## src/rtl/dram_refresh_ctl.sv

```systemverilog
// dram_refresh_ctl: FPM/EDO DRAM sequencer for the 68000 bus. It multiplexes
// row/column addresses, drives RAS/CAS/WE/OE and the bus Ready qualifier, and
// runs CAS-before-RAS refresh from an internal interval timer with a
// saturating backlog that preempts CPU accesses once it becomes urgent.
module dram_refresh_ctl #(
  parameter int RA_W         = 10,
  parameter int TRCD         = 2,
  parameter int TCAS         = 2,
  parameter int TRP          = 2,
  parameter int TREF         = 3,
  parameter int REF_INTERVAL = 120,
  parameter int MAX_PEND     = 4,
  parameter int URGENT       = 3
) (
  input  logic                           CLK,
  input  logic                           nRESET,
  input  logic [2*RA_W:1]                A,
  input  logic                           nAS,
  input  logic                           nWE,
  input  logic                           nLDS,
  input  logic                           nUDS,
  input  logic                           RAMCS,
  input  logic                           ASActive,
  input  logic                           ASInactive,
  output logic                           Ready,
  output logic [RA_W-1:0]                RA,
  output logic                           nRAS,
  output logic                           nCAS,
  output logic                           nLWE,
  output logic                           nUWE,
  output logic                           nOE,
  output logic [$clog2(MAX_PEND+1)-1:0]  RefPending,
  output logic                           RefOverrun
);

  localparam int PW    = $clog2(MAX_PEND + 1);
  localparam int MAXA  = (TRCD > TCAS) ? TRCD : TCAS;
  localparam int MAXB  = (TRP > TREF) ? TRP : TREF;
  localparam int MAXT  = (MAXA > MAXB) ? MAXA : MAXB;
  localparam int CW    = (MAXT > 1) ? $clog2(MAXT) : 1;
  localparam int IW    = (REF_INTERVAL > 1) ? $clog2(REF_INTERVAL) : 1;

  typedef enum logic [2:0] {
    S_IDLE, S_RAS, S_CAS, S_HOLD, S_PRE, S_RCAS, S_RRAS
  } state_e;

  state_e         state_q, state_d;
  logic [CW-1:0]  timer_q, timer_d;
  logic [IW-1:0]  intervalCnt_q, intervalCnt_d;
  logic [PW-1:0]  pending_q, pending_d;
  logic           overrun_q, overrun_d;
  logic           nRas_q, nRas_d;
  logic           nCas_q, nCas_d;
  logic           ready_q, ready_d;
  logic           tick;
  logic           takeRefresh;
  logic           accessReq;
  logic           isColumn;
  logic           isAccess;

  assign accessReq = ASActive & RAMCS;

  // Refresh interval down-counter: one tick each time it wraps through zero.
  always_comb begin
    tick          = (intervalCnt_q == '0);
    intervalCnt_d = tick ? IW'(REF_INTERVAL - 1) : intervalCnt_q - IW'(1);
  end

  // Sequencer next state; strobes and ready are registered from the next state.
  always_comb begin
    state_d     = state_q;
    timer_d     = timer_q;
    takeRefresh = 1'b0;
    unique case (state_q)
      S_IDLE: begin
        if (pending_q >= PW'(URGENT)) begin
          state_d     = S_RCAS;
          takeRefresh = 1'b1;
        end else if (accessReq) begin
          state_d = S_RAS;
          timer_d = CW'(TRCD - 1);
        end else if (pending_q != '0) begin
          state_d     = S_RCAS;
          takeRefresh = 1'b1;
        end
      end
      S_RAS: begin
        if (timer_q == '0) begin
          state_d = S_CAS;
          timer_d = CW'(TCAS - 1);
        end else begin
          timer_d = timer_q - CW'(1);
        end
      end
      S_CAS: begin
        if (timer_q == '0) state_d = S_HOLD;
        else               timer_d = timer_q - CW'(1);
      end
      S_HOLD: begin
        if (ASInactive) begin
          state_d = S_PRE;
          timer_d = CW'(TRP - 1);
        end
      end
      S_PRE: begin
        if (timer_q == '0) state_d = S_IDLE;
        else               timer_d = timer_q - CW'(1);
      end
      S_RCAS: begin
        state_d = S_RRAS;
        timer_d = CW'(TREF - 1);
      end
      S_RRAS: begin
        if (timer_q == '0) begin
          state_d = S_PRE;
          timer_d = CW'(TRP - 1);
        end else begin
          timer_d = timer_q - CW'(1);
        end
      end
      default: state_d = S_IDLE;
    endcase
    nRas_d  = !(state_d inside {S_RAS, S_CAS, S_HOLD, S_RRAS});
    nCas_d  = !(state_d inside {S_CAS, S_HOLD, S_RCAS, S_RRAS});
    ready_d = (state_d == S_HOLD);
  end

  // Backlog: a tick that coincides with a refresh start takes the freed slot.
  always_comb begin
    pending_d = pending_q;
    overrun_d = overrun_q;
    if (tick && !takeRefresh) begin
      if (pending_q == PW'(MAX_PEND)) overrun_d = 1'b1;
      else                            pending_d = pending_q + PW'(1);
    end else if (takeRefresh && !tick) begin
      pending_d = pending_q - PW'(1);
    end
  end

  // State, timers and registered strobes; reset forces every strobe high.
  always_ff @(posedge CLK or negedge nRESET) begin
    if (!nRESET) begin
      state_q       <= S_IDLE;
      timer_q       <= '0;
      intervalCnt_q <= IW'(REF_INTERVAL - 1);
      pending_q     <= '0;
      overrun_q     <= 1'b0;
      nRas_q        <= 1'b1;
      nCas_q        <= 1'b1;
      ready_q       <= 1'b0;
    end else begin
      state_q       <= state_d;
      timer_q       <= timer_d;
      intervalCnt_q <= intervalCnt_d;
      pending_q     <= pending_d;
      overrun_q     <= overrun_d;
      nRas_q        <= nRas_d;
      nCas_q        <= nCas_d;
      ready_q       <= ready_d;
    end
  end

  // Address mux and the state-qualified enables follow the current state.
  assign isColumn   = (state_q == S_CAS) || (state_q == S_HOLD);
  assign isAccess   = (state_q == S_RAS) || isColumn;
  assign RA         = isColumn ? A[RA_W:1] : A[2*RA_W:RA_W+1];
  assign nRAS       = nRas_q;
  assign nCAS       = nCas_q;
  assign Ready      = ~RAMCS | ready_q;
  assign nOE        = ~(~nAS & nWE & (~nLDS | ~nUDS) & RAMCS & isColumn);
  assign nLWE       = ~(~nAS & ~nWE & ~nLDS & isAccess);
  assign nUWE       = ~(~nAS & ~nWE & ~nUDS & isAccess);
  assign RefPending = pending_q;
  assign RefOverrun = overrun_q;

endmodule

```

## config.mk

```make
export PLATFORM = ihp-sg13g2
export DESIGN_NAME = dram_refresh_ctl
export DESIGN_NICKNAME = d
export VERILOG_FILES = /design/src/rtl/dram_refresh_ctl.sv
export SDC_FILE = /design/constraint.sdc
export NUM_CORES = 1
export LEC_CHECK = 0
export BUFFER_PORTS_ARGS = -buffer_cell sg13g2_buf_4
export CORE_MARGIN = 25
export CORE_UTILIZATION = 35
export CTS_BUF_LIST = sg13g2_buf_2
export DETAILED_ROUTE_END_ITERATION = 10
export PLACE_DENSITY_LB_ADDON = 0.3
export RECOVER_POWER = 100
export SYNTH_ARGS = -nofsm -noshare
export SYNTH_HDL_FRONTEND = slang
export SYNTH_SLANG_ARGS = --single-unit
```

## constraint.sdc

```tcl
create_clock -name CLK -period 1.25 [get_ports CLK]
set_input_delay 0.25 -clock CLK [delete_from_list [all_inputs] [get_ports CLK]]
set_output_delay 0.25 -clock CLK [all_outputs]
set_load 0.03 [all_outputs]
```

## Yosys cells after proc, flatten, opt, wreduce, memory -nomap -nowiden

Index checks and enable logic that the tools add are counted.

| word-level totals | value |
|---|---|
| flip-flop bits (word level) | 19 |
| input bits | 29 |
| logic and storage cells | 95 |

| cells by class | value |
|---|---|
| $add $sub $neg | 4 |
| $lt $le $gt $ge | 1 |
| eq/ne operators | 17 |
| mux-type cells | 24 |
| bitwise operators | 20 |
| reductions and logical operators | 21 |

Operators with widths:

| operator | count |
|---|---|
| $mux 3 | 11 |
| $pmux 3 s7 | 1 |
| $eq 3x3->1 const B | 6 |
| $eq 3x2->1 const B | 4 |
| $and 1x1->1 | 10 |
| $mux 10 | 1 |
| $mux 2 | 5 |
| $ne 2x2->1 const B | 5 |
| $pmux 2 s5 | 1 |
| $not 1->1 | 8 |
| $reduce_bool 4->1 | 2 |
| $logic_not 7->1 | 1 |
| $mux 7 | 1 |
| $sub 7x1->7 const B | 1 |
| $eq 3x1->1 const B | 2 |
| $reduce_and 5->1 | 1 |
| $reduce_bool 5->1 | 1 |
| $logic_not 1->1 | 4 |
| $mux 1 | 4 |
| $reduce_and 2->1 | 2 |
| $reduce_or 2->1 | 2 |
| $add 3x1->3 const B | 1 |
| $ge 3x2->1 const B | 1 |
| $logic_not 3->1 | 1 |
| other kinds (8) | 11 |

## Logic depth before layout (Yosys ltp)

Gate-level depths: netlist (run 1).

| logic depth | value |
|---|---|
| depth after elaboration | 9 |
| mapped depth | 6 |
| mapped depth without buffers | 5 |

## Worst setup path before layout (run 1)

No wires, ideal clock.

| timing path | value |
|---|---|
| kind | flip-flop to output port |
| start | register state_q[2] |
| end | output nOE |
| data arrival time | 921 ps |
| required time | 1000 ps |
| path slack | 79 ps |
| stages on the path, launching flop included | 5 |
| path buffers | 2 |
| cell sequence | dfrbpq_1 buf_1 nor2b_1 buf_2 nand4_1 |

| between the ends | value |
|---|---|
| cells in the longest elaborated chain, start to end | 4 |
| elaborated cells between the ends (all ways) | 5 |
| classes of those cells | 2 x eq/ne; 2 x bitwise; 1 x reduce/logical |

RTL lines:

| element | line | text |
|---|---|---|
| start: declaration | 47 | `state_e state_q, state_d;` |
| start signal: assignment | 152 | `state_q <= state_d;` |
| $eq 3x2->1 | 164 | `assign isColumn = (state_q == S_CAS) \|\| (state_q == S_HOLD);` |
| $logic_or 1x1->1 * | 164 |  |
| $and 1x1->1 * | 170 | `assign nOE = ~(~nAS & nWE & (~nLDS \| ~nUDS) & RAMCS & isColumn);` |
| $not 1->1 * | 170 |  |
| end: declaration | 31 | `output logic nOE,` |

Every way passes the cells marked *; elsewhere a longest branch is shown, timed or not.

## Worst setup path in the final report (run 1)

| timing path | value |
|---|---|
| start | register state_q[1] |
| end | output RA[9] |

| between the ends | value |
|---|---|
| cells in the longest elaborated chain, start to end | 3 |
| elaborated cells between the ends (all ways) | 4 |
| classes of those cells | 2 x eq/ne; 1 x mux; 1 x reduce/logical |

RTL lines:

| element | line | text |
|---|---|---|
| $eq 3x2->1 | 164 |  |
| $logic_or 1x1->1 * | 164 |  |
| $mux 10 * | 166 | `assign RA = isColumn ? A[RA_W:1] : A[2*RA_W:RA_W+1];` |
| end: declaration | 26 | `output logic [RA_W-1:0] RA,` |

Marked as above.

==> results_dict.tcl, run 1 <==
set metrics [dict create \
    vias 1085 \
    yosys.cell_types.count 27 \
    tritoncts "built" \
    cts_buffers 5 \
    wl_mm 4.927 \
    grt_pass1_vias 1081 \
    drt_first_pass_iters 4 \
    ys_ff_latch 19 \
    slowest_delay_ns 0.21 \
    status "completed" \
    drt_iter0_markers 45 \
    grt_max_degree 9 \
    metal3_usage_pct 7.732 \
    clock_sinks 19 \
    worst_slew_pin_slew_ns 0.2309 \
    postRouteAntennaNets 0 \
    die-area_um2 15890 \
    ir_drop_uv 3090 \
    crit_buf_inv 2 \
    max_freq_mhz 861.5 \
    worstSetupPathType "flop to output port" \
    clk_transition_reported_paths_ns 0.06 \
    crit_arrival_ns 0.91 \
    tns_ns 0 \
    overflow 0 \
    timing.final.max_slew_violations 0 \
    dpl.hpwl_mm 4.217 \
    grtUsageTotal_pct 4.227 \
    cp-end-kind "output port" \
    worst_path_max_delay_cell "dfrbpq_1" \
    root_buffer "buf_2" \
    cts.hold.buffers_added 0 \
    syn_area_um2 2025 \
    start_kind "flop" \
    start_util_pct 37.41 \
    use_metal4_pct 0 \
    drc 0 \
    final_cell_mix "buf_4, dfrbpq_1, buf_1" \
    busiest_layer "Metal2" \
    clockBufferDepth 2 \
    metal2_usage_pct 9.315 \
    final_common_cell "buf_4" \
    fillerInstances 320 \
    syn_to_final_growth_pct 35.57 \
    cp_cell_sequence "nor2b_2 > buf_2 > mux2_1 > buf_4" \
    drive_above_1_share_pct 27.03 \
    fp.dieW_um 126.1 \
    yosys_warnings 1 \
    cp.required_ns 1.00 \
    power_density_nw_per_um2 782.1 \
    hold_path.class "flop to flop" \
    finalCritPeriodShare_pct 92.86 \
    viasPerCell 5.865 \
    core-area_um2 5412 \
    grt_pass1_wl_mm 7.286 \
    leakage_nw 183.5 \
    diodes 0 \
    ios 49 \
    metal2Wirelength_mm 2.162 \
    clkLatencyLatePin_ns 0.19 \
    crit_family "buffers and inverters" \
    ys_seq_area_share_pct 45.97 \
    wl_metal3_mm 2.702 \
    hold_slack_ns 0.2870 \
    period_minus_slack_ns 1.161 \
    setup_viol 0 \
    fin_skew_ns 0.005616 \
    antenna_found_initial 0 \
    critPathMaxFanout 4 \
    avgSynthCellArea_um2 16.33 \
    fin_nets 215 \
    port_buffers 48 \
    relSlewSlack_pct 90.79 \
    gp_congestion 0.6106 \
    drv_fanout 0 \
    taps 0 \
    rsz0062_at_grt "false" \
    metal4WireLength_um 61 \
    die_h_um 126.1 \
    fp-row-count 19 \
    avgRoutedWirePerCell_um 26.63 \
    final_hold_viol_count 0 \
    finish.utilization_pct 50.72 \
    htreeDepth 2 \
    synth_cells 124 \
    synth_fp_nets 153 \
    cap_violations 0 \
]
[sequential cells by signal (all words and copies together) (netlist names)]
register / cells
intervalCnt_q: 7
RefPending: 3
state_q: 3
timer_q: 2
RefOverrun: 1
nCAS: 1
nRAS: 1
ready_q: 1
[synthesized netlist by cell type]
library cell  instances  area (um^2)
a21o_1                3        38.10
nor4_1                2        21.77
buf_2                 1        9.072
buf_4                 1        14.52
nor2_1                8        58.06
nor3_2                1        16.33
inv_1                 8        43.55
o21ai_1               6        54.43
a22oi_1               5        54.24
a21oi_1               7        63.50
dfrbpq_1             19        930.8
nor3_1                6        54.43
nand4_1               2        21.77
nor2b_1               2        18.14
xnor2_1               6        87.09
and2_1                4        36.29
buf_1                 3        21.77
and3_1                1        12.70
mux2_1               10        181.4
or2_1                 4        36.29
nand2_2               1        10.89
nand3b_1              3        38.10
nand2b_1              7        63.50
nand2_1               6        43.55
a221oi_1              1        14.52
nand3_1               4        36.29
xor2_1                3        43.55
[kinds of logic (layout without fill, tap and decap cells)]
kind of cell / Yosys count / count (layout) / synth area share, %
buf+inv: 13 / 74 / 4.391
flops: 19 / 19 / 45.97
xor+xnor: 9 / 9 / 6.452
compound gates: 22 / 22 / 11.10
mux: 10 / 10 / 8.961
simple gates: 51 / 51 / 23.12
[report_power, final]
group	switching (W)	internal [W]	total (W)
registers	0.0000584	0.000975	0.00103
logic	0.000489	0.000414	0.000903
clock network	0.000128	0.0000819	0.000210
total	0.000676	0.00147	0.00215
[metrics by stage]
stage	power [W]	cells	cell area (um^2)	setup WS (ns)
6_report	0.002147	185	2745	0.08929
5_1_grt	0.002263	185	2745	0.01548
3_3_place_gp	0.001934	178	2756	0.1317
3_5_place_dp	0.001959	178	2756	0.1134
4_1_cts	0.002186	184	2818	0.01653
2_1_floorplan	0.001605	124	2025	0.07936
[path summary, 6_finish.rpt]
check                                 start                to  slack, ns  cells after the start
max                              state_q[1]             RA[9]       0.09                      4
min                        intervalCnt_q[6]  intervalCnt_q[6]       0.29                      1
max reg2reg                intervalCnt_q[0]     RefPending[1]       0.14                      5
min reg2reg                intervalCnt_q[6]  intervalCnt_q[6]       0.29                      1
max in group asynchronous            nRESET  intervalCnt_q[4]       0.57                      2
min in group asynchronous            nRESET  intervalCnt_q[5]       0.38                      1
[worst reg2reg max path, stage by stage (launching register included)]
cell	delay [ns]
dfrbpq_1	0.23
nand3_1	0.16
nor3_2	0.25
nor3_1	0.12
a22oi_1	0.13
xnor2_1	0.11
[area by class of cell]
class	count	area (um^2)	share of cell area [%]
inverter	8	43.55	1.586
multi-input combinational	92	1009	36.75
sequential	19	930.8	33.91
clock buffer	5	45.36	1.652
clock inverter	1	5.443	0.1983
timing repair buffer	60	711.2	25.91
[layer usage]
| metal | vias up | share of wire [%] |
|---|---|---|
| Metal1 | 562 | - |
| Metal2 | 506 | 44 |
| Metal3 | 17 | 55 |
| Metal4 | 0 | 1.2 |
| Metal5 | - | 0 |
[repair_timing]
item	CTS	global route
setup buffers	0	1
resized for setup	4	2
pin swaps	0	1
setup endpoints to repair	11	11
(Power assumes the default switching activity.)
==> run 2, diff against run 1 <==
--- a/config.mk
+++ b/config.mk
@@ -6,7 +6,9 @@
 export NUM_CORES = 1
 export LEC_CHECK = 0
 export BUFFER_PORTS_ARGS = -buffer_cell sg13g2_buf_4
-export CORE_MARGIN = 25
+export CELL_PAD_IN_SITES_DETAIL_PLACEMENT = 1
+export CELL_PAD_IN_SITES_GLOBAL_PLACEMENT = 1
+export CORE_MARGIN = 18
 export CORE_UTILIZATION = 35
 export CTS_BUF_LIST = sg13g2_buf_2
 export DETAILED_ROUTE_END_ITERATION = 10
==> run 2 against run 1 <==
  * Clock power about the same
  * Largest cell class unchanged
  * Global-route usage up 1.2 points
  * Total power up 0.54%
  * Core utilization down 0.23 points
  * Setup slack worse by 0.015 ns
  * First-iteration DRC count up 22%
  * Critical path depth unchanged
  * Sequential share of layout area up 0.29 points
  * Wire length down 2.1%
==> results_dict.tcl, run 2 (synthesized netlist as in run 1, its figures left out) <==
set metrics [dict create \
    place_inst 176 \
    die_h_um 112.1 \
    cts.hold.buffers_added 0 \
    taps 0 \
    stdcell_count 182 \
    grt_max_degree 9 \
    final_hold_viol_count 0 \
    crit_buf_inv 2 \
    drc 0 \
    regArea_um2 934.4 \
    status "completed" \
    syn_to_final_growth_pct 34.95 \
    die-area_um2 12560 \
    port_buffers 48 \
    cp-end-kind "output port" \
    wl_mm 4.825 \
    final_cell_mix "buf_4, dfrbpq_1, buf_1" \
    setup_viol 0 \
    grt_pass1_wl_mm 7.394 \
    drt_first_pass_iters 4 \
    cts_buffers 5 \
    crit_arrival_ns 0.93 \
    clkLatencyLatePin_ns 0.19 \
    overflow 0 \
    drive_above_1_share_pct 28.02 \
    largest_register "intervalCnt_q" \
    gp_congestion 0.4909 \
    viasPerCell 5.846 \
    cp_cell_sequence "nor2b_2 > buf_8 > mux2_1 > buf_2" \
    rsz0062_at_grt "false" \
    crit_family "buffers and inverters" \
    drt_iter0_markers 55 \
    slowest_delay_ns 0.22 \
    start_util_pct 37.41 \
    fp.dieW_um 112.1 \
    period_minus_slack_ns 1.176 \
    fin_skew_ns 0.007392 \
    ir_drop_uv 4511 \
    critPathMaxFanout 8 \
    fin_nets 212 \
    antenna_found_initial 0 \
    start_kind "flop" \
    power_density_nw_per_um2 790.0 \
    clk_transition_reported_paths_ns 0.06 \
    fillerInstances 375 \
    relSlewSlack_pct 90.14 \
    vias 1064 \
    ios 49 \
    cap_violations 0 \
    finalCritPeriodShare_pct 94.08 \
    avgRoutedWirePerCell_um 26.51 \
    hold_path.class "flop to flop" \
    multi_input_area_um2 1016 \
    grtUsageTotal_pct 5.405 \
    drv_fanout 0 \
    worst_slew_pin_slew_ns 0.2473 \
    htreeDepth 2 \
    final_common_cell "buf_4" \
    core-area_um2 5412 \
    timing.final.max_slew_violations 0 \
    root_buffer "buf_2" \
    diodes 0 \
    grt_pass1_vias 1104 \
    worstSetupPathType "flop to output port" \
    worst_path_max_delay_cell "dfrbpq_2" \
    fp-row-count 19 \
    dpl.hpwl_mm 4.106 \
    largest_reg_flops 7 \
    tritoncts "built" \
    leakage_nw 167.0 \
    tns_ns 0 \
    cp.required_ns 1.00 \
    clock_sinks 19 \
    max_freq_mhz 850.3 \
    cts_setup_buffers 0 \
    postRouteAntennaNets 0 \
    clockBufferDepth 2 \
]
## run 2: path summary, 6_finish.rpt
kind	from	slack (ns)	cells past startpoint	end
max in group asynchronous	nRESET	0.63	2	nCAS
worst max-delay path	state_q[1]	0.07	4	RA[4]
worst min-delay path	intervalCnt_q[6]	0.29	1	intervalCnt_q[6]
min in group asynchronous	nRESET	0.35	1	intervalCnt_q[1]
worst min register to register	intervalCnt_q[6]	0.29	1	intervalCnt_q[6]
worst max register to register	RefPending[2]	0.15	5	RefPending[0]
## run 2: timing repair
item / 4_1_cts / 5_1_grt
pin swaps: 0 / 1
hold endpoints to repair: 0 / 0
resized for setup: 3 / 5
endpoints found under the setup margin: 8 / 15
## run 2: power by group
group          switching (W)  total (W)  internal (W)
Combinational       0.000479   0.000892      0.000413
Clock               0.000127   0.000209     0.0000819
Sequential         0.0000764    0.00106      0.000981
## run 2: routing by layer
layer / vias up / routed length [um] / part of all wire (%) / global-route usage, %
Metal1: 561 / - / - / -
Metal2: 498 / 2336 / 48 / 13.16
Metal3: 5 / 2472 / 51 / 8.957
Metal4: 0 / 15 / 0.31 / 0
Metal5: - / 0 / 0 / 0
## run 2: metrics by stage
| stage | setup slack (ns) | util [%] | power (W) | cell area [um^2] | hold WS (ns) |
|---|---|---|---|---|---|
| final | 0.07399 | 50.49 | 0.002159 | 2732 | 0.2887 |
| after global routing | 0.009106 | 50.49 | 0.002267 | 2732 | 0.2993 |
| after CTS | 0.004920 | 51.79 | 0.002189 | 2803 | 0.2566 |
| after detailed placement | 0.08914 | 50.65 | 0.001966 | 2742 | 0.2723 |
| after global placement | 0.1319 | 50.65 | 0.001935 | 2742 | 0.2699 |
| after floorplan | 0.07936 | - | 0.001605 | 2025 | 0.2590 |
## run 2: cell type report
type / count / area share (%)
sequential: 19 / 34.20
clock inverter: 1 / 0.1992
clock buffer: 5 / 1.660
multi-input combinational: 92 / 37.18
timing repair buffer: 57 / 25.17
inverter: 8 / 1.594
==> run 3, diff against run 2 <==
--- a/config.mk
+++ b/config.mk
@@ -6,13 +6,14 @@
 export NUM_CORES = 1
 export LEC_CHECK = 0
 export BUFFER_PORTS_ARGS = -buffer_cell sg13g2_buf_4
+export CAP_MARGIN = 20
 export CELL_PAD_IN_SITES_DETAIL_PLACEMENT = 1
 export CELL_PAD_IN_SITES_GLOBAL_PLACEMENT = 1
 export CORE_MARGIN = 18
 export CORE_UTILIZATION = 35
 export CTS_BUF_LIST = sg13g2_buf_2
 export DETAILED_ROUTE_END_ITERATION = 10
-export PLACE_DENSITY_LB_ADDON = 0.3
+export PLACE_DENSITY = 0.75
 export RECOVER_POWER = 100
 export SYNTH_ARGS = -nofsm -noshare
 export SYNTH_HDL_FRONTEND = slang
==> run 3 against run 2 <==
  * Worst hold slack worse by 0.0052 ns
  * Clock power is 2% higher
  * Total power is 0.87% lower
  * Clock skew increased by 0.0014 ns
  * Largest power group unchanged
  * Setup slack improved by 0.0079 ns
  * Core utilization rose by 0.50 points
==> results_dict.tcl, run 3 (synthesized netlist as in run 1, its figures left out) <==
set metrics [dict create \
    status "completed" \
    viasPerCell 5.638 \
    taps 0 \
    finalCritPeriodShare_pct 93.45 \
    wl_metal3_mm 2.526 \
    timing.final.max_slew_violations 0 \
    syn_to_final_growth_pct 36.29 \
    avgRoutedWirePerCell_um 26.64 \
    internal_power_w 0.001467 \
    p_total_w 0.002140 \
    vias 1043 \
    grtUsageTotal_pct 5.645 \
    ios 49 \
    dpl.hpwl_mm 4.129 \
    drc 0 \
    worst_slew_pin_slew_ns 0.1999 \
    setup_viol 0 \
    gp_congestion 0.4968 \
    ir_drop_uv 4169 \
    fp-row-count 19 \
    seqPwrFrac_pct 48.9 \
    die-area_um2 12560 \
    clkLatencyLatePin_ns 0.19 \
    htreeDepth 2 \
    netSwitchingPower_w 0.0006732 \
    p_clk_share_pct 10.0 \
    cts_buffers 5 \
    reg2reg_from "RefPending[1]" \
    core-area_um2 5412 \
    drv_fanout 0 \
    largest_reg_flops 7 \
    grt_max_degree 9 \
    clock_sinks 19 \
    wl_mm 4.929 \
    tritoncts "built" \
    r2r-end "RefPending[1]" \
    postRouteAntennaNets 0 \
    cts.hold.buffers_added 0 \
    post_dp_cell_area_um2 2743 \
    final_cell_mix "buf_4, dfrbpq_1, buf_1" \
    diodes 0 \
    power_density_nw_per_um2 775.4 \
    fin_skew_ns 0.008797 \
    start_util_pct 37.41 \
    cp.required_ns 1.00 \
    metal4WireLength_um 9 \
    critPathMaxFanout 3 \
    port_buffers 48 \
    die_h_um 112.1 \
    grt_pass1_wl_mm 7.660 \
    drive_above_1_share_pct 29.19 \
    drt_first_pass_iters 3 \
    antenna_found_initial 0 \
    relSlewSlack_pct 92.03 \
    whs_path_depth 1 \
    worstSetupPathType "flop to output port" \
    clk_transition_reported_paths_ns 0.06 \
    cp-end-kind "output port" \
    grt_pass1_vias 1154 \
    hold_path.class "flop to flop" \
    drt_iter0_markers 32 \
    min_to "intervalCnt_q[6]" \
    fp.dieW_um 112.1 \
    max_freq_mhz 856.1 \
    regToRegSetupSlack_ns 0.16 \
    metal2Wirelength_mm 2.393 \
    leakage_nw 165.8 \
    cap_violations 0 \
    tns_ns 0 \
    crit_arrival_ns 0.92 \
    power_frac_comb_pct 41.1 \
    largest_register "intervalCnt_q" \
    period_minus_slack_ns 1.168 \
    final_hold_viol_count 0 \
    fillerInstances 375 \
    clockBufferDepth 2 \
    final_common_cell "buf_4" \
    fin_nets 215 \
    start_kind "flop" \
    p_sw_share_pct 31.46 \
    worstRegToRegCells 5 \
    postLayoutCellArea_um2 2760 \
    overflow 0 \
    rsz0062_at_grt "false" \
    root_buffer "buf_2" \
    hold_start "intervalCnt_q[6]" \
]
[run 3: changes by cell type in the layout (fill, tap and decap cells not counted), sizes merged]
cell and change:
buf +3
[run 3: worst max-delay path, cell delays in order (launching register included)]
cell and delay, ns:
dfrbpq_2 0.20, nor2b_2 0.13, buf_1 0.12, mux2_1 0.17, buf_4 0.10
[run 3: power groups by stage]
stage / registers, W / logic (W) / clock network (W)
after floorplan: 0.00103 / 0.000573 / 0
after global placement: 0.00106 / 0.000876 / 0
after detailed placement: 0.00106 / 0.000890 / 0
after CTS: 0.00105 / 0.000908 / 0.000220
after global routing: 0.00105 / 0.000966 / 0.000249
final: 0.00105 / 0.000879 / 0.000214
[run 3: final cells by class]
cell class	count	area, um^2	area share [%]
Multi-Input combinational cell	92	1020	36.95
Clock inverter	1	5.443	0.1972
Clock buffer	5	45.36	1.644
Timing Repair Buffer	60	711.2	25.77
Sequential cell	19	934.4	33.86
Inverter	8	43.55	1.578
[run 3: how the worst max path moves through the flow]
| stage | start | endpoint | slack [ns] | depth (start not counted) |
|---|---|---|---|---|
| finish | state_q[1] | RA[9] | 0.08 | 4 |
| global route | state_q[2] | RA[8] | 0.001 | 4 |
| CTS | state_q[1] | RA[4] | 0.03 | 4 |
| detailed placement | intervalCnt_q[0] | RefPending[1] | 0.08 | 5 |
| global placement | RAMCS | RefPending[0] | 0.12 | 6 |
| floorplan | state_q[2] | nOE | 0.08 | 4 |
[run 3: layer usage]
layer / global-route usage [%] / share of wire [%]
Metal5: 0 / 0
Metal3: 9.623 / 51
Metal4: 0 / 0.18
Metal2: 13.39 / 49
[run 3: per-stage QoR]
step | utilization (%) | hold slack [ns] | setup slack [ns] | cells
after floorplan | - | 0.2590 | 0.07936 | 124
after global placement | 50.69 | 0.2694 | 0.1214 | 176
after detailed placement | 50.69 | 0.2744 | 0.07754 | 176
after CTS | 51.83 | 0.2569 | 0.02684 | 182
after global routing | 50.99 | 0.3037 | 0.001114 | 185
final | 50.99 | 0.2835 | 0.08191 | 185
[run 3: repair_timing]
| item | 4_1_cts | 5_1_grt |
|---|---|---|
| setup buffers | 0 | 3 |
| pin swaps | 0 | 1 |
| resized for setup | 3 | 3 |
| endpoints found under the setup margin | 10 | 14 |
| endpoints found under the hold margin | 0 | 0 |
